## src/rtl/clock_set_ctrl_if.sv

```systemverilog
// Load bus from the edit sequencer to the timekeeping / alarm registers.
//   ld_hour, ld_min, ld_sec : one-cycle field load strobes (mutually exclusive)
//   ld_target               : 0 = timekeeping registers, 1 = alarm registers
//   ld_val                  : clamped binary field value
//   ld_bcd_h / ld_bcd_l     : ld_val / 10 and ld_val % 10
// master = sequencer (drives), slave = register bank (receives).
interface clock_set_ctrl_if;
  logic       ld_hour;
  logic       ld_min;
  logic       ld_sec;
  logic       ld_target;
  logic [5:0] ld_val;
  logic [3:0] ld_bcd_h;
  logic [3:0] ld_bcd_l;

  modport master (
    output ld_hour, ld_min, ld_sec, ld_target, ld_val, ld_bcd_h, ld_bcd_l
  );

  modport slave (
    input  ld_hour, ld_min, ld_sec, ld_target, ld_val, ld_bcd_h, ld_bcd_l
  );
endinterface

```

## src/rtl/clock_set_ctrl.sv

```systemverilog
// Edit-mode sequencer for the digital clock.
// Debounces the time-set and alarm-set buttons, walks the hour/minute/second
// edit menus, clamps and BCD-splits the switch value and commits each field
// through one-cycle load strobes. Also drives display freeze/blank/LED hints.
//   clk, clr        : system clock, asynchronous active-low reset
//   tick_1hz        : one-cycle pulse per second (edit timeout base)
//   btn_time        : raw time-set button
//   btn_alarm       : raw alarm-set button
//   sw[5:0]         : raw binary field value from switches
//   state[2:0]      : RUN=0 T_HOUR=1 T_MIN=2 T_SEC=3 A_HOUR=4 A_MIN=5 A_SEC=6
//   ld              : load bus (see clock_set_ctrl_if)
//   run_en          : timekeeping may advance (low while editing the time)
//   blank_mask[3:0] : bit i blanks 7-segment digit i (digit 0 = seconds low)
//   edit_led[5:0]   : clamped live switch value while editing, 0 in RUN
module clock_set_ctrl #(
  parameter int unsigned CLK_HZ       = 125000000,
  parameter int unsigned DEBOUNCE_CYC = 1250000,
  parameter int unsigned TIMEOUT_S    = 30
) (
  input  logic                    clk,
  input  logic                    clr,
  input  logic                    tick_1hz,
  input  logic                    btn_time,
  input  logic                    btn_alarm,
  input  logic [5:0]              sw,
  output logic [2:0]              state,
  clock_set_ctrl_if.master        ld,
  output logic                    run_en,
  output logic [3:0]              blank_mask,
  output logic [5:0]              edit_led
);

  localparam int unsigned DB_W    = $clog2(DEBOUNCE_CYC + 1);
  localparam logic [DB_W-1:0] DB_LAST = DB_W'(DEBOUNCE_CYC - 1);
  localparam int unsigned TO_W    = $clog2(TIMEOUT_S + 1);
  localparam logic [TO_W-1:0] TO_LAST = TO_W'(TIMEOUT_S - 1);

  typedef enum logic [2:0] {
    RUN    = 3'd0,
    T_HOUR = 3'd1,
    T_MIN  = 3'd2,
    T_SEC  = 3'd3,
    A_HOUR = 3'd4,
    A_MIN  = 3'd5,
    A_SEC  = 3'd6
  } st_t;

  st_t st, nxt;

  // ---------------------------------------------------------------------
  // Button conditioning: bit 0 = time button, bit 1 = alarm button.
  // ---------------------------------------------------------------------
  logic [1:0]      raw;
  logic [1:0]      sync1, sync2;
  logic [1:0]      level, level_d;
  logic [DB_W-1:0] db_cnt [2];
  logic [1:0]      press;

  assign raw = {btn_alarm, btn_time};

  always_ff @(posedge clk or negedge clr) begin
    if (!clr) begin
      sync1   <= '0;
      sync2   <= '0;
      level   <= '0;
      level_d <= '0;
      for (int unsigned i = 0; i < 2; i++) db_cnt[i] <= '0;
    end else begin
      sync1   <= raw;
      sync2   <= sync1;
      level_d <= level;
      for (int unsigned i = 0; i < 2; i++) begin
        if (sync2[i] == level[i]) begin
          db_cnt[i] <= '0;
        end else if (db_cnt[i] == DB_LAST) begin
          // this is the DEBOUNCE_CYC-th consecutive differing cycle
          db_cnt[i] <= '0;
          level[i]  <= ~level[i];
        end else begin
          db_cnt[i] <= db_cnt[i] + 1'b1;
        end
      end
    end
  end

  assign press = level & ~level_d;

  // ---------------------------------------------------------------------
  // Field helpers
  // ---------------------------------------------------------------------
  function automatic logic is_hour(input st_t s);
    return (s == T_HOUR) || (s == A_HOUR);
  endfunction

  function automatic logic is_min(input st_t s);
    return (s == T_MIN) || (s == A_MIN);
  endfunction

  function automatic logic is_sec(input st_t s);
    return (s == T_SEC) || (s == A_SEC);
  endfunction

  function automatic logic is_time_edit(input st_t s);
    return (s == T_HOUR) || (s == T_MIN) || (s == T_SEC);
  endfunction

  function automatic logic [5:0] clamp(input st_t s, input logic [5:0] v);
    logic [5:0] lim;
    lim = is_hour(s) ? 6'd23 : 6'd59;
    return (v > lim) ? lim : v;
  endfunction

  // Value committed when leaving the current field
  logic [5:0] cv;
  logic [5:0] cv_q, cv_r;

  assign cv   = clamp(st, sw);
  assign cv_q = cv / 6'd10;
  assign cv_r = cv % 6'd10;

  // ---------------------------------------------------------------------
  // Next-state decode
  // ---------------------------------------------------------------------
  logic [TO_W-1:0] to_cnt;
  logic            accept;
  logic            timeout;
  logic            commit;

  always_comb begin
    nxt    = st;
    accept = 1'b0;
    case (st)
      RUN: begin
        // time button wins if both land in the same cycle
        if (press[0]) begin
          nxt    = T_HOUR;
          accept = 1'b1;
        end else if (press[1]) begin
          nxt    = A_HOUR;
          accept = 1'b1;
        end
      end
      T_HOUR: if (press[0]) begin nxt = T_MIN;  accept = 1'b1; end
      T_MIN:  if (press[0]) begin nxt = T_SEC;  accept = 1'b1; end
      T_SEC:  if (press[0]) begin nxt = RUN;    accept = 1'b1; end
      A_HOUR: if (press[1]) begin nxt = A_MIN;  accept = 1'b1; end
      A_MIN:  if (press[1]) begin nxt = A_SEC;  accept = 1'b1; end
      A_SEC:  if (press[1]) begin nxt = RUN;    accept = 1'b1; end
      default: nxt = RUN;
    endcase
    // a press in the same cycle as the final tick takes priority
    timeout = (st != RUN) && !accept && tick_1hz && (to_cnt == TO_LAST);
    if (timeout) nxt = RUN;
  end

  assign commit = accept && (st != RUN);

  // ---------------------------------------------------------------------
  // State, timeout counter and registered outputs
  // ---------------------------------------------------------------------
  always_ff @(posedge clk or negedge clr) begin
    if (!clr) begin
      st           <= RUN;
      to_cnt       <= '0;
      ld.ld_hour   <= 1'b0;
      ld.ld_min    <= 1'b0;
      ld.ld_sec    <= 1'b0;
      ld.ld_target <= 1'b0;
      ld.ld_val    <= '0;
      ld.ld_bcd_h  <= '0;
      ld.ld_bcd_l  <= '0;
      run_en       <= 1'b1;
      blank_mask   <= '0;
      edit_led     <= '0;
    end else begin
      st <= nxt;

      if (accept || nxt == RUN) to_cnt <= '0;
      else if (tick_1hz)        to_cnt <= to_cnt + 1'b1;

      ld.ld_hour <= commit && is_hour(st);
      ld.ld_min  <= commit && is_min(st);
      ld.ld_sec  <= commit && is_sec(st);
      if (commit) begin
        ld.ld_target <= !is_time_edit(st);
        ld.ld_val    <= cv;
        ld.ld_bcd_h  <= cv_q[3:0];
        ld.ld_bcd_l  <= cv_r[3:0];
      end

      // display hints follow the state being entered so they line up with it
      run_en <= !is_time_edit(nxt);
      if (nxt == RUN)       blank_mask <= 4'b0000;
      else if (is_hour(nxt)) blank_mask <= 4'b1111;
      else if (is_min(nxt))  blank_mask <= 4'b0011;
      else                   blank_mask <= 4'b1100;
      edit_led <= (nxt == RUN) ? 6'd0 : clamp(nxt, sw);
    end
  end

  assign state = st;

endmodule
```

## src/flat_wrapper.sv

```systemverilog
// flat-port wrapper written by rule: the top's interface ports become plain ports
module clock_set_ctrl_flat 
#(
  parameter int unsigned CLK_HZ       = 125000000,
  parameter int unsigned DEBOUNCE_CYC = 1250000,
  parameter int unsigned TIMEOUT_S    = 30
)
  (clk, clr, tick_1hz, btn_time, btn_alarm, sw, state, run_en, blank_mask, edit_led, ld_ld_hour, ld_ld_min, ld_ld_sec, ld_ld_target, ld_ld_val, ld_ld_bcd_h, ld_ld_bcd_l);
  clock_set_ctrl_if ld_i ();
  input  logic clk;
  input  logic clr;
  input  logic tick_1hz;
  input  logic btn_time;
  input  logic btn_alarm;
  input  logic [5:0] sw;
  output logic [2:0] state;
  output logic run_en;
  output logic [3:0] blank_mask;
  output logic [5:0] edit_led;
  output wire logic [$bits(ld_i.ld_hour)-1:0] ld_ld_hour;
  output wire logic [$bits(ld_i.ld_min)-1:0] ld_ld_min;
  output wire logic [$bits(ld_i.ld_sec)-1:0] ld_ld_sec;
  output wire logic [$bits(ld_i.ld_target)-1:0] ld_ld_target;
  output wire logic [$bits(ld_i.ld_val)-1:0] ld_ld_val;
  output wire logic [$bits(ld_i.ld_bcd_h)-1:0] ld_ld_bcd_h;
  output wire logic [$bits(ld_i.ld_bcd_l)-1:0] ld_ld_bcd_l;
  assign ld_ld_hour = ld_i.ld_hour;
  assign ld_ld_min = ld_i.ld_min;
  assign ld_ld_sec = ld_i.ld_sec;
  assign ld_ld_target = ld_i.ld_target;
  assign ld_ld_val = ld_i.ld_val;
  assign ld_ld_bcd_h = ld_i.ld_bcd_h;
  assign ld_ld_bcd_l = ld_i.ld_bcd_l;
  clock_set_ctrl #(.CLK_HZ(CLK_HZ), .DEBOUNCE_CYC(DEBOUNCE_CYC), .TIMEOUT_S(TIMEOUT_S)) u_core (.clk(clk), .clr(clr), .tick_1hz(tick_1hz), .btn_time(btn_time), .btn_alarm(btn_alarm), .sw(sw), .state(state), .ld(ld_i), .run_en(run_en), .blank_mask(blank_mask), .edit_led(edit_led));
endmodule
```

## config.mk

```make
export PLATFORM = asap7
export DESIGN_NAME = clock_set_ctrl_flat
export DESIGN_NICKNAME = d
export VERILOG_FILES = /design/src/rtl/clock_set_ctrl_if.sv /design/src/rtl/clock_set_ctrl.sv /design/src/flat_wrapper.sv
export SDC_FILE = /design/constraint.sdc
export NUM_CORES = 1
export LEC_CHECK = 0
export ABC_AREA = 1
export ABC_CLOCK_PERIOD_IN_PS = 460
export BUFFER_PORTS_ARGS = -buffer_cell BUFx4_ASAP7_75t_R
export CAP_MARGIN = 20
export CORE_MARGIN = 1
export CORE_UTILIZATION = 60
export CORNER = TC
export DETAILED_ROUTE_END_ITERATION = 6
export GPL_TIMING_DRIVEN = 0
export HOLD_SLACK_MARGIN = 12.0
export PLACE_DENSITY = 0.82
export SLEW_MARGIN = 25
export SYNTH_ARGS = -nofsm -noshare
export SYNTH_HDL_FRONTEND = slang
export SYNTH_SLANG_ARGS = --single-unit
```

## constraint.sdc

```tcl
# times in ps, capacitances in fF
create_clock -name clk -period 460 [get_ports clk]
set_input_delay 46 -clock clk [delete_from_list [all_inputs] [get_ports clk]]
set_output_delay 46 -clock clk [all_outputs]
set_load 5 [all_outputs]
```

### Yosys cells after proc, flatten, opt, wreduce, memory -nomap -nowiden

Cells that the tools add are included.

* bitwise logic cells: 6
* equality and inequality tests: 16
* divide/modulo/power cells: 2
* muxes and demuxes: 28
* reductions and logical operators: 28
* $add $sub $neg: 3
* $lt $le $gt $ge: 2

Operators with widths (count)
* two-way mux 21 bit: 4
* adder 21 x 1 -> 21 bit, second input constant: 2
* equality test 21 bit, second input constant: 2
* two-way mux 6 bit: 5
* two-way mux 3 bit: 9
* case mux 3 bit (7 select lines): 1
* equality test 3 bit, second input constant: 5
* equality test 3 x 2 -> 1 bit, second input constant: 4
* > comparator 6 bit: 2
* two-way mux 4 bit: 3
* logical OR 1 bit: 10
* two-way mux 5 bit: 2
* logical AND 1 bit: 7
* divider 6 x 4 -> 6 bit, second input constant: 1
* equality test 3 x 1 -> 1 bit, second input constant: 2
* zero test 3 bit: 2
* modulo 6 x 4 -> 6 bit, second input constant: 1
* OR reduction 3 bit: 2
* adder 5 x 1 -> 5 bit, second input constant: 1
* equality test 5 bit, second input constant: 1
* inverter 1 bit: 4
* AND reduction 2 bit: 2
* zero test 1 bit: 3
* two-way mux 1 bit: 3
* 6 further kinds: 7

* flip-flop bits (word level): 87
* logic and storage cells: 104
* input port bits: 11
* output and inout port bits: 32

### Longest topological paths before layout

Gate-level depths: netlist of run 1.

* depth after elaboration: 16
* mapped depth: 15
* gate-level depth less buffers: 14

### Worst setup path before layout of run 1

OpenSTA, ideal clock, no wires.

* kind: register to register
* start: reg u_core.st[2], in the netlist u_core.state[2]
* end: reg u_core.ld.ld_bcd_h[0] (netlist name)
* data arrival time: 323.8 ps
* stages on the path, launching flop included: 13
* slack: 109.2 ps
* buffers on the path: 1
* period minus slack after synthesis: 350.8 ps
* library setup time: 26.9 ps
* required time: 433.1 ps
* cells stage by stage: DFFASRHQNx1 -> BUFx6f -> AOI21x1 -> INVx1 -> AOI21x1 -> OAI21x1 -> AOI21x1 -> NOR2x2 -> OR3x1 -> INVx1 -> NOR3x1 -> AO21x1 -> OAI21x1

* longest elaborated chain between the ends: 6
* elaborated cells between the ends (all ways): 17
* classes of those cells: div (1); order compare (1); eq/ne (6); mux (3); reduce/logical (6)

Ends and longest elaborated chain
* start, declared: RTL line clock_set_ctrl.sv:48 `st_t st, nxt;`
* start signal, assigned: RTL line clock_set_ctrl.sv:176 `st <= nxt;`
* equality test 3 x 1 -> 1 bit or equality test 3 bit (tied branches): RTL line clock_set_ctrl.sv:92, clock_set_ctrl.sv:132
* logical OR 1 bit: RTL line clock_set_ctrl.sv:92 `return (s == T_HOUR) || (s == A_HOUR);`
* two-way mux 6 bit: RTL line clock_set_ctrl.sv:109 `lim = is_hour(s) ? 6'd23 : 6'd59;`
* > comparator 6 bit: RTL line clock_set_ctrl.sv:110 `return (v > lim) ? lim : v;`
* two-way mux 6 bit: RTL line clock_set_ctrl.sv:110
* divider 6 x 4 -> 6 bit: RTL line clock_set_ctrl.sv:118 `assign cv_q = cv / 6'd10;`

Parallel ways exist; a longest one is shown, timed or not.
A chain may end at the register's enable or synchronous reset.

### Final worst setup path of run 1

* start: reg u_core.db_cnt[0] in the netlist's numbering
* end: reg u_core.db_cnt[20] in the netlist's numbering

* longest elaborated chain between the ends: 3
* elaborated cells between the ends (all ways): 4
* classes of those cells: add/sub (1); eq/ne (1); mux (2)

Ends and longest elaborated chain
* start, declared: RTL line clock_set_ctrl.sv:56 `logic [DB_W-1:0] db_cnt [2];`
* start signal, assigned by index: RTL line clock_set_ctrl.sv:80 `db_cnt[i] <= db_cnt[i] + 1'b1;`
* adder 21 x 1 -> 21 bit or equality test 21 bit (tied branches): RTL line clock_set_ctrl.sv:80, clock_set_ctrl.sv:75
* two-way mux 21 bit *: RTL line clock_set_ctrl.sv:75 `end else if (db_cnt[i] == DB_LAST) begin`
* two-way mux 21 bit *: RTL line clock_set_ctrl.sv:73 `if (sync2[i] == level[i]) begin`

Every way passes the cells marked *; elsewhere a longest branch is shown, timed or not.

==> flow_summary.toml, run 1 <==
[cells_and_area]
drive_gt1_frac = 0.243
final_cell_mix = "INVx1, DFFASRHQNx1, TIEHIx1"
layout_commonest_cell = "INVx1"
syn_to_final_growth_pct = 18.7
final_util = 0.730
num-fill-cells = 555
diodes = 0
nNetsFinal = 640

[sta]
fin_setup_tns_ps = 0
slew_violations = 0
clock_skew_ps = 7.11
min_period_ps = 380
rsz0062_at_grt = "false"
fmaxAchievable_ghz = 2.63
hold_violations = 0
setup_ws_ps = 80.0
fin_crit_sh = 0.826
worstMarginPinSlew_ps = 205
relSlewSlack = 0.358
hold_slack_ps = 17.9
final-setup-viol-count = 0

[run_status]
status = "finished, final reports clean"

[global_routing]
grt_pass1_wl_mm = 1.73
grt_usage = 0.0843
grt_max_degree = 84
grt_pass1_vias = 4068
grt_overflow = 0

[clock_tree]
post_cts_resized = 0
clock-sinks = 83
post-cts-setup-buffer-count = 0
cts_tree = "built"
cts_buffers = 9
clk_pin_slew_ps = 39
ctsHoldBuffers = 9
clkLatencyLatePin_ps = 66
htree_levels = 3
cts_root_buffer = "BUFx2"
cts_buffer_depth = 2

[worst_setup_path]
cp-end-kind = "register"
path_cells = "NOR2x1, NAND2x2, NOR2x1, NAND2x1, NOR2x1, NAND2x2, NOR2x2, AND2x2, NAND2x2, OR3x2, INVx1, AO21x1, AOI21x1"
r2r_slack_ps = 80
critPathMaxFanout = 8
cp_data_arrival_time_ps = 425
crit_path_start = "u_core.db_cnt[0]"
reg2reg_from = "u_core.db_cnt[0]"
slowest_delay_ps = 75
critPathSlowestCell = "DFFASRHQNx1"
crit_type = "register to register"
rr_worst_depth = 13
cp-start-kind = "register"
r2r-end = "u_core.db_cnt[20]"
required_ps = 505
worstSetupEndpoint = "u_core.db_cnt[20]"

[run]
drv_cap = 0

[logic_synthesis]
synthCells = 484
synthTopCellsByArea = "DFFASRHQNx1, INVx1, NOR2x1"
netlist_area_sq_um = 65.8
synth.distinct_cells = 35
ys_ff_latch = 83
synth_area_leader_cell = "DFFASRHQNx1"
avgSynthCellArea_sq_um = 0.136
ys_seq_area_frac = 0.478
ys_warn_count = 1
synth_top_area_frac = 0.478

[route]
drtIter0Drc = 72
drt_pre_antenna_iters = 4
drt-total-wl_mm = 1.01
vias_per_cell = 6.05
drc = 0
vias = 4298
antenna_left = 0
post_drt_wl_per_cell_um = 1.42

[placed_design]
place.gp.congestion = 0.558
place.port_buffers = 40
pre_cts_ws_ps = 85.0
dp_hpwl_um = 764

[pwr]
peakVddDrop_uv = 1840
p_per_area_nw_per_um2 = 3620
p_leak_nw = 59.3

[floorplan]
die-area_sq_um = 156
initial_core_util = 0.615
die_x_um = 12.5
top_level_ports = 43
rows = 38
core_area_sq_um = 107
die_h_um = 12.5

[min_path]
min_path_type = "input pin to register"
hold_depth = 4
[cell type report]
| cell class | count | area [sq um] | share of cell area |
|---|---|---|---|
| clock inverters | 3 | 0.233 | 0.00299 |
| well taps | 76 | 2.22 | 0.0284 |
| flip-flops and latches | 83 | 31.5 | 0.403 |
| repair buffers | 52 | 4.96 | 0.0635 |
| clock buffers | 13 | 1.28 | 0.0164 |
| plain buffers | 10 | 1.02 | 0.0131 |
| multi-input cells | 281 | 28.4 | 0.364 |
| inverters | 108 | 4.86 | 0.0622 |
| tie cells | 84 | 3.67 | 0.0471 |
[report_power, final]
part	switching [mW]	internal [mW]	total (mW)
Sequential	0.00148	0.125	0.126
Combinational	0.0255	0.0116	0.0371
Clock	0.0713	0.0481	0.119
[critical path, delay by kind of cell (launching register included)]
family                 cells  cell delay (ps)
AND/OR/NAND/NOR           10              231
flip-flops                 1               75
AO/OA/AOI/OAI              2               37
buffers and inverters      1               13
[logic make-up (layout without fill, tap and decap cells)]
logic type	Yosys count	after routing	share of synthesized area
AND/OR/NAND/NOR	194	194	0.288
other	2	84	0.00133
flip-flops	83	83	0.478
buffers and inverters	118	186	0.0893
XOR/XNOR	5	5	0.0122
AO/OA/AOI/OAI	82	82	0.131
[cell usage after synthesis (all sizes together)]
master     instances
OR4                2
NAND3              2
AO21              29
NOR3               3
OR5                2
AND5               3
AOI22              1
OAI22              3
AOI21             13
AOI211             2
BUF               10
NOR2              53
TIEHI              1
TIELO              1
AO32               2
XOR2               5
OA21              22
AND3              42
INV              108
AND4               8
NAND2             50
OR3                9
DFFASRHQN         83
AND2              18
OAI21             10
OR2                2
[layer usage]
metal | share of wire | up-vias | wire length (um) | global-route usage
M7 | 0 | - | 0 | 0
M6 | 0 | 0 | 0 | 0
M5 | 0.017 | 0 | 17 | 0.0200
M4 | 0.083 | 20 | 83 | 0.0241
M3 | 0.53 | 182 | 528 | 0.184
M2 | 0.37 | 2372 | 375 | 0.184
M1 | - | 1724 | - | -
[through the flow]
stage	cells	cell area, sq um	total power, mW
after floorplan	566	69.4	0.157
after global placement	682	75.7	0.166
after detailed placement	682	75.7	0.167
after CTS	707	77.9	0.285
after global routing	710	78.1	0.293
final	710	78.1	0.283
[flip-flops by register name (all words and copies together), names as in the netlist]
| signal | count |
|---|---|
| u_core.db_cnt | 42 |
| u_core.edit_led | 6 |
| u_core.ld.ld_val | 5 |
| u_core.to_cnt | 5 |
| u_core.ld.ld_bcd_l | 4 |
| u_core.ld.ld_bcd_h | 3 |
| u_core.state | 3 |
| u_core.blank_mask | 2 |
| u_core.level | 2 |
| u_core.level_d | 2 |
| u_core.sync1 | 2 |
| u_core.sync2 | 2 |
| u_core.ld.ld_hour | 1 |
| u_core.ld.ld_min | 1 |
| u_core.ld.ld_sec | 1 |
| u_core.ld.ld_target | 1 |
| u_core.run_en | 1 |
[worst min-delay path by stage]
| stage | endpoint | start |
|---|---|---|
| floorplan | u_core.run_en | clr |
| finish | u_core.edit_led[0] | sw[0] |
| detailed placement | u_core.sync2[0] | u_core.sync1[0] |
| CTS | u_core.sync1[1] | btn_alarm |
| global route | u_core.edit_led[0] | sw[0] |
| global placement | u_core.sync2[0] | u_core.sync1[0] |
Power figures use the tool's default switching activity.
==> run 2, diff against run 1 <==
--- a/config.mk
+++ b/config.mk
@@ -6,7 +6,7 @@
 export NUM_CORES = 1
 export LEC_CHECK = 0
 export ABC_AREA = 1
-export ABC_CLOCK_PERIOD_IN_PS = 460
+export ABC_CLOCK_PERIOD_IN_PS = 375
 export BUFFER_PORTS_ARGS = -buffer_cell BUFx4_ASAP7_75t_R
 export CAP_MARGIN = 20
 export CORE_MARGIN = 1
==> constraint.sdc (replaced) <==
# times in ps, capacitances in fF
create_clock -name clk -period 375 [get_ports clk]
set_input_delay 37.5 -clock clk [delete_from_list [all_inputs] [get_ports clk]]
set_output_delay 37.5 -clock clk [all_outputs]
set_load 5 [all_outputs]
==> flow_summary.toml, run 2 (synthesis results as in run 1) <==
[placed_design]
place.port_buffers = 40
place_area_sq_um = 75.7
dp_hpwl_um = 764
place.gp.congestion = 0.558

[pwr]
p_leak_nw = 62.2
peakVddDrop_uv = 2280
p_per_area_nw_per_um2 = 4400

[sta]
slew_violations = 0
rsz0062_at_grt = "true"
relSlewSlack = 0.321
worstMarginPinSlew_ps = 217
min_period_ps = 363
clock_skew_ps = 6.74
hold_slack_ps = 10.2
hold_violations = 0
final-setup-viol-count = 0
fmaxAchievable_ghz = 2.75
fin_crit_sh = 0.968

[run]
drv_cap = 0

[cells_and_area]
reg_top3 = "u_core.db_cnt: 42 flops, u_core.edit_led: 6 flops"
drive_gt1_frac = 0.267
diodes = 0
top_register = "u_core.db_cnt"
final_cell_mix = "INVx1, DFFASRHQNx1, TIEHIx1"
nNetsFinal = 657
final_cell_area_sq_um = 79.7
num-fill-cells = 540
largest_reg_flops = 42
syn_to_final_growth_pct = 21.1
layout_commonest_cell = "INVx1"

[worst_setup_path]
required_ps = 422
slowest_delay_ps = 73
r2r-end = "u_core.ld.ld_bcd_h[0]"
critPathMaxFanout = 10
critPathSlowestCell = "DFFASRHQNx1"
rr_worst_depth = 12
crit_path_start = "u_core.state[2]"
cp_data_arrival_time_ps = 410
path_common_cell = "AOI21x1"
r2r_slack_ps = 12
path_cells = "BUFx6f, AOI21x1, INVx1, AOI21x1, OAI21x1, AOI21x1, NOR2x2, OR3x1, INVx1, NOR3x1, AO21x1, OAI21x1"
cp-end-kind = "register"
cp-start-kind = "register"
crit_buf_inv = 3
reg2reg_from = "u_core.state[2]"
worstSetupEndpoint = "u_core.ld.ld_bcd_h[0]"
cp.depth = 12
cp_top_family = "compound AO/OA/AOI/OAI gates"
crit_type = "register to register"

[global_routing]
grt_usage = 0.0852
grt_pass1_vias = 4104
grt_pass1_wl_mm = 1.75
grt_max_degree = 84
grt_overflow = 0

[clock_tree]
clock-sinks = 83
clk_pin_slew_ps = 41
cts_buffers = 9
cts_tree = "built"
htree_levels = 3
cts_root_buffer = "BUFx2"
clkLatencyLatePin_ps = 66
cts_buffer_depth = 2

[floorplan]
die-area_sq_um = 156
die_h_um = 12.5
initial_core_util = 0.615
top_level_ports = 43
rows = 38
core_area_sq_um = 107
die_x_um = 12.5

[min_path]
min_path_type = "input pin to async pin"

[route]
drt-total-wl_mm = 1.03
highest_layer = "M5"
wl_m2_um = 389
drc = 0
vias = 4404
vias_per_cell = 6.06
m3WireLength_um = 538
drtIter0Drc = 73
drt_pre_antenna_iters = 4
antenna_left = 0
wl_m4_um = 87
post_drt_wl_per_cell_um = 1.42

[run_status]
status = "finished, final reports clean"
==> run 2: cell count changes in the layout (fill, tap and decap cells not counted) <==
cell,before,now
BUFx3,0,14
BUFx2,28,31
INVx1,101,99
INVx2,6,8
AND2x2,17,16
AND2x4,1,2
NAND2x1,40,39
NAND2x2,10,11
==> run 2: cell type report <==
type | instances | area [sq um] | area share
sequential | 83 | 31.5 | 0.395
multi-input combinational | 281 | 28.5 | 0.358
timing repair buffer | 69 | 6.40 | 0.0803
inverter | 108 | 4.88 | 0.0613
tie | 84 | 3.67 | 0.0461
tap | 76 | 2.22 | 0.0278
clock buffer | 13 | 1.28 | 0.0161
buffer | 10 | 1.02 | 0.0128
clock inverter | 3 | 0.233 | 0.00293
==> run 2: what timing repair did <==
item,CTS,global route
setup buffers,2,12
gates resized for setup,0,4
pin swaps,0,8
setup endpoints to repair,1,7
hold buffers,15,0
endpoints found under the hold margin,48,0
==> run 2: per-stage QoR <==
stage / TNS (ps) / util / total power, mW / instances / setup WS, ps
after floorplan: 0 / - / 0.192 / 566 / 24.2
after global placement: 0 / 0.708 / 0.204 / 682 / 7.93
after detailed placement: 0 / 0.708 / 0.204 / 682 / 0.00722
after CTS: 0 / 0.734 / 0.351 / 715 / 2.41
after global routing: -4.02 / 0.745 / 0.362 / 727 / -2.50
final: 0 / 0.745 / 0.350 / 727 / 11.8
==> run 2: worst register-to-register path, delay by kind of cell, from the launching register on <==
| family | cells | stage delay, ps |
|---|---|---|
| flip-flops | 1 | 73 |
| AO/OA/AOI/OAI | 6 | 128 |
| AND/OR/NAND/NOR | 3 | 83 |
| buffers and inverters | 3 | 62 |
==> run 2: worst min-delay path by stage <==
| stage | from | to | slack (ps) | cells after the start |
|---|---|---|---|---|
| global route | sw[4] | u_core.edit_led[4] | 12 | 3 |
| floorplan | clr | u_core.run_en | 11 | 0 |
| global placement | u_core.sync1[0] | u_core.sync2[0] | 48 | 1 |
| CTS | sw[5] | u_core.edit_led[5] | 15 | 3 |
| detailed placement | u_core.sync1[0] | u_core.sync2[0] | 48 | 1 |
| finish | clr | u_core.ld.ld_bcd_l[1] | 10 | 2 |
==> run 2: power by group <==
part	leakage [nW]	internal, mW	total [mW]	switching (mW)
clock	1.72	0.0590	0.147	0.0884
sequential	12.2	0.153	0.155	0.00162
combinational	48.3	0.0159	0.0479	0.0320
==> run 2: per-layer routing <==
| layer | up-vias | global-route usage |
|---|---|---|
| M7 | - | 0 |
| M1 | 1758 | - |
| M2 | 2424 | 0.187 |
| M3 | 200 | 0.185 |
| M4 | 22 | 0.0241 |
| M6 | 0 | 0 |
| M5 | 0 | 0.0206 |
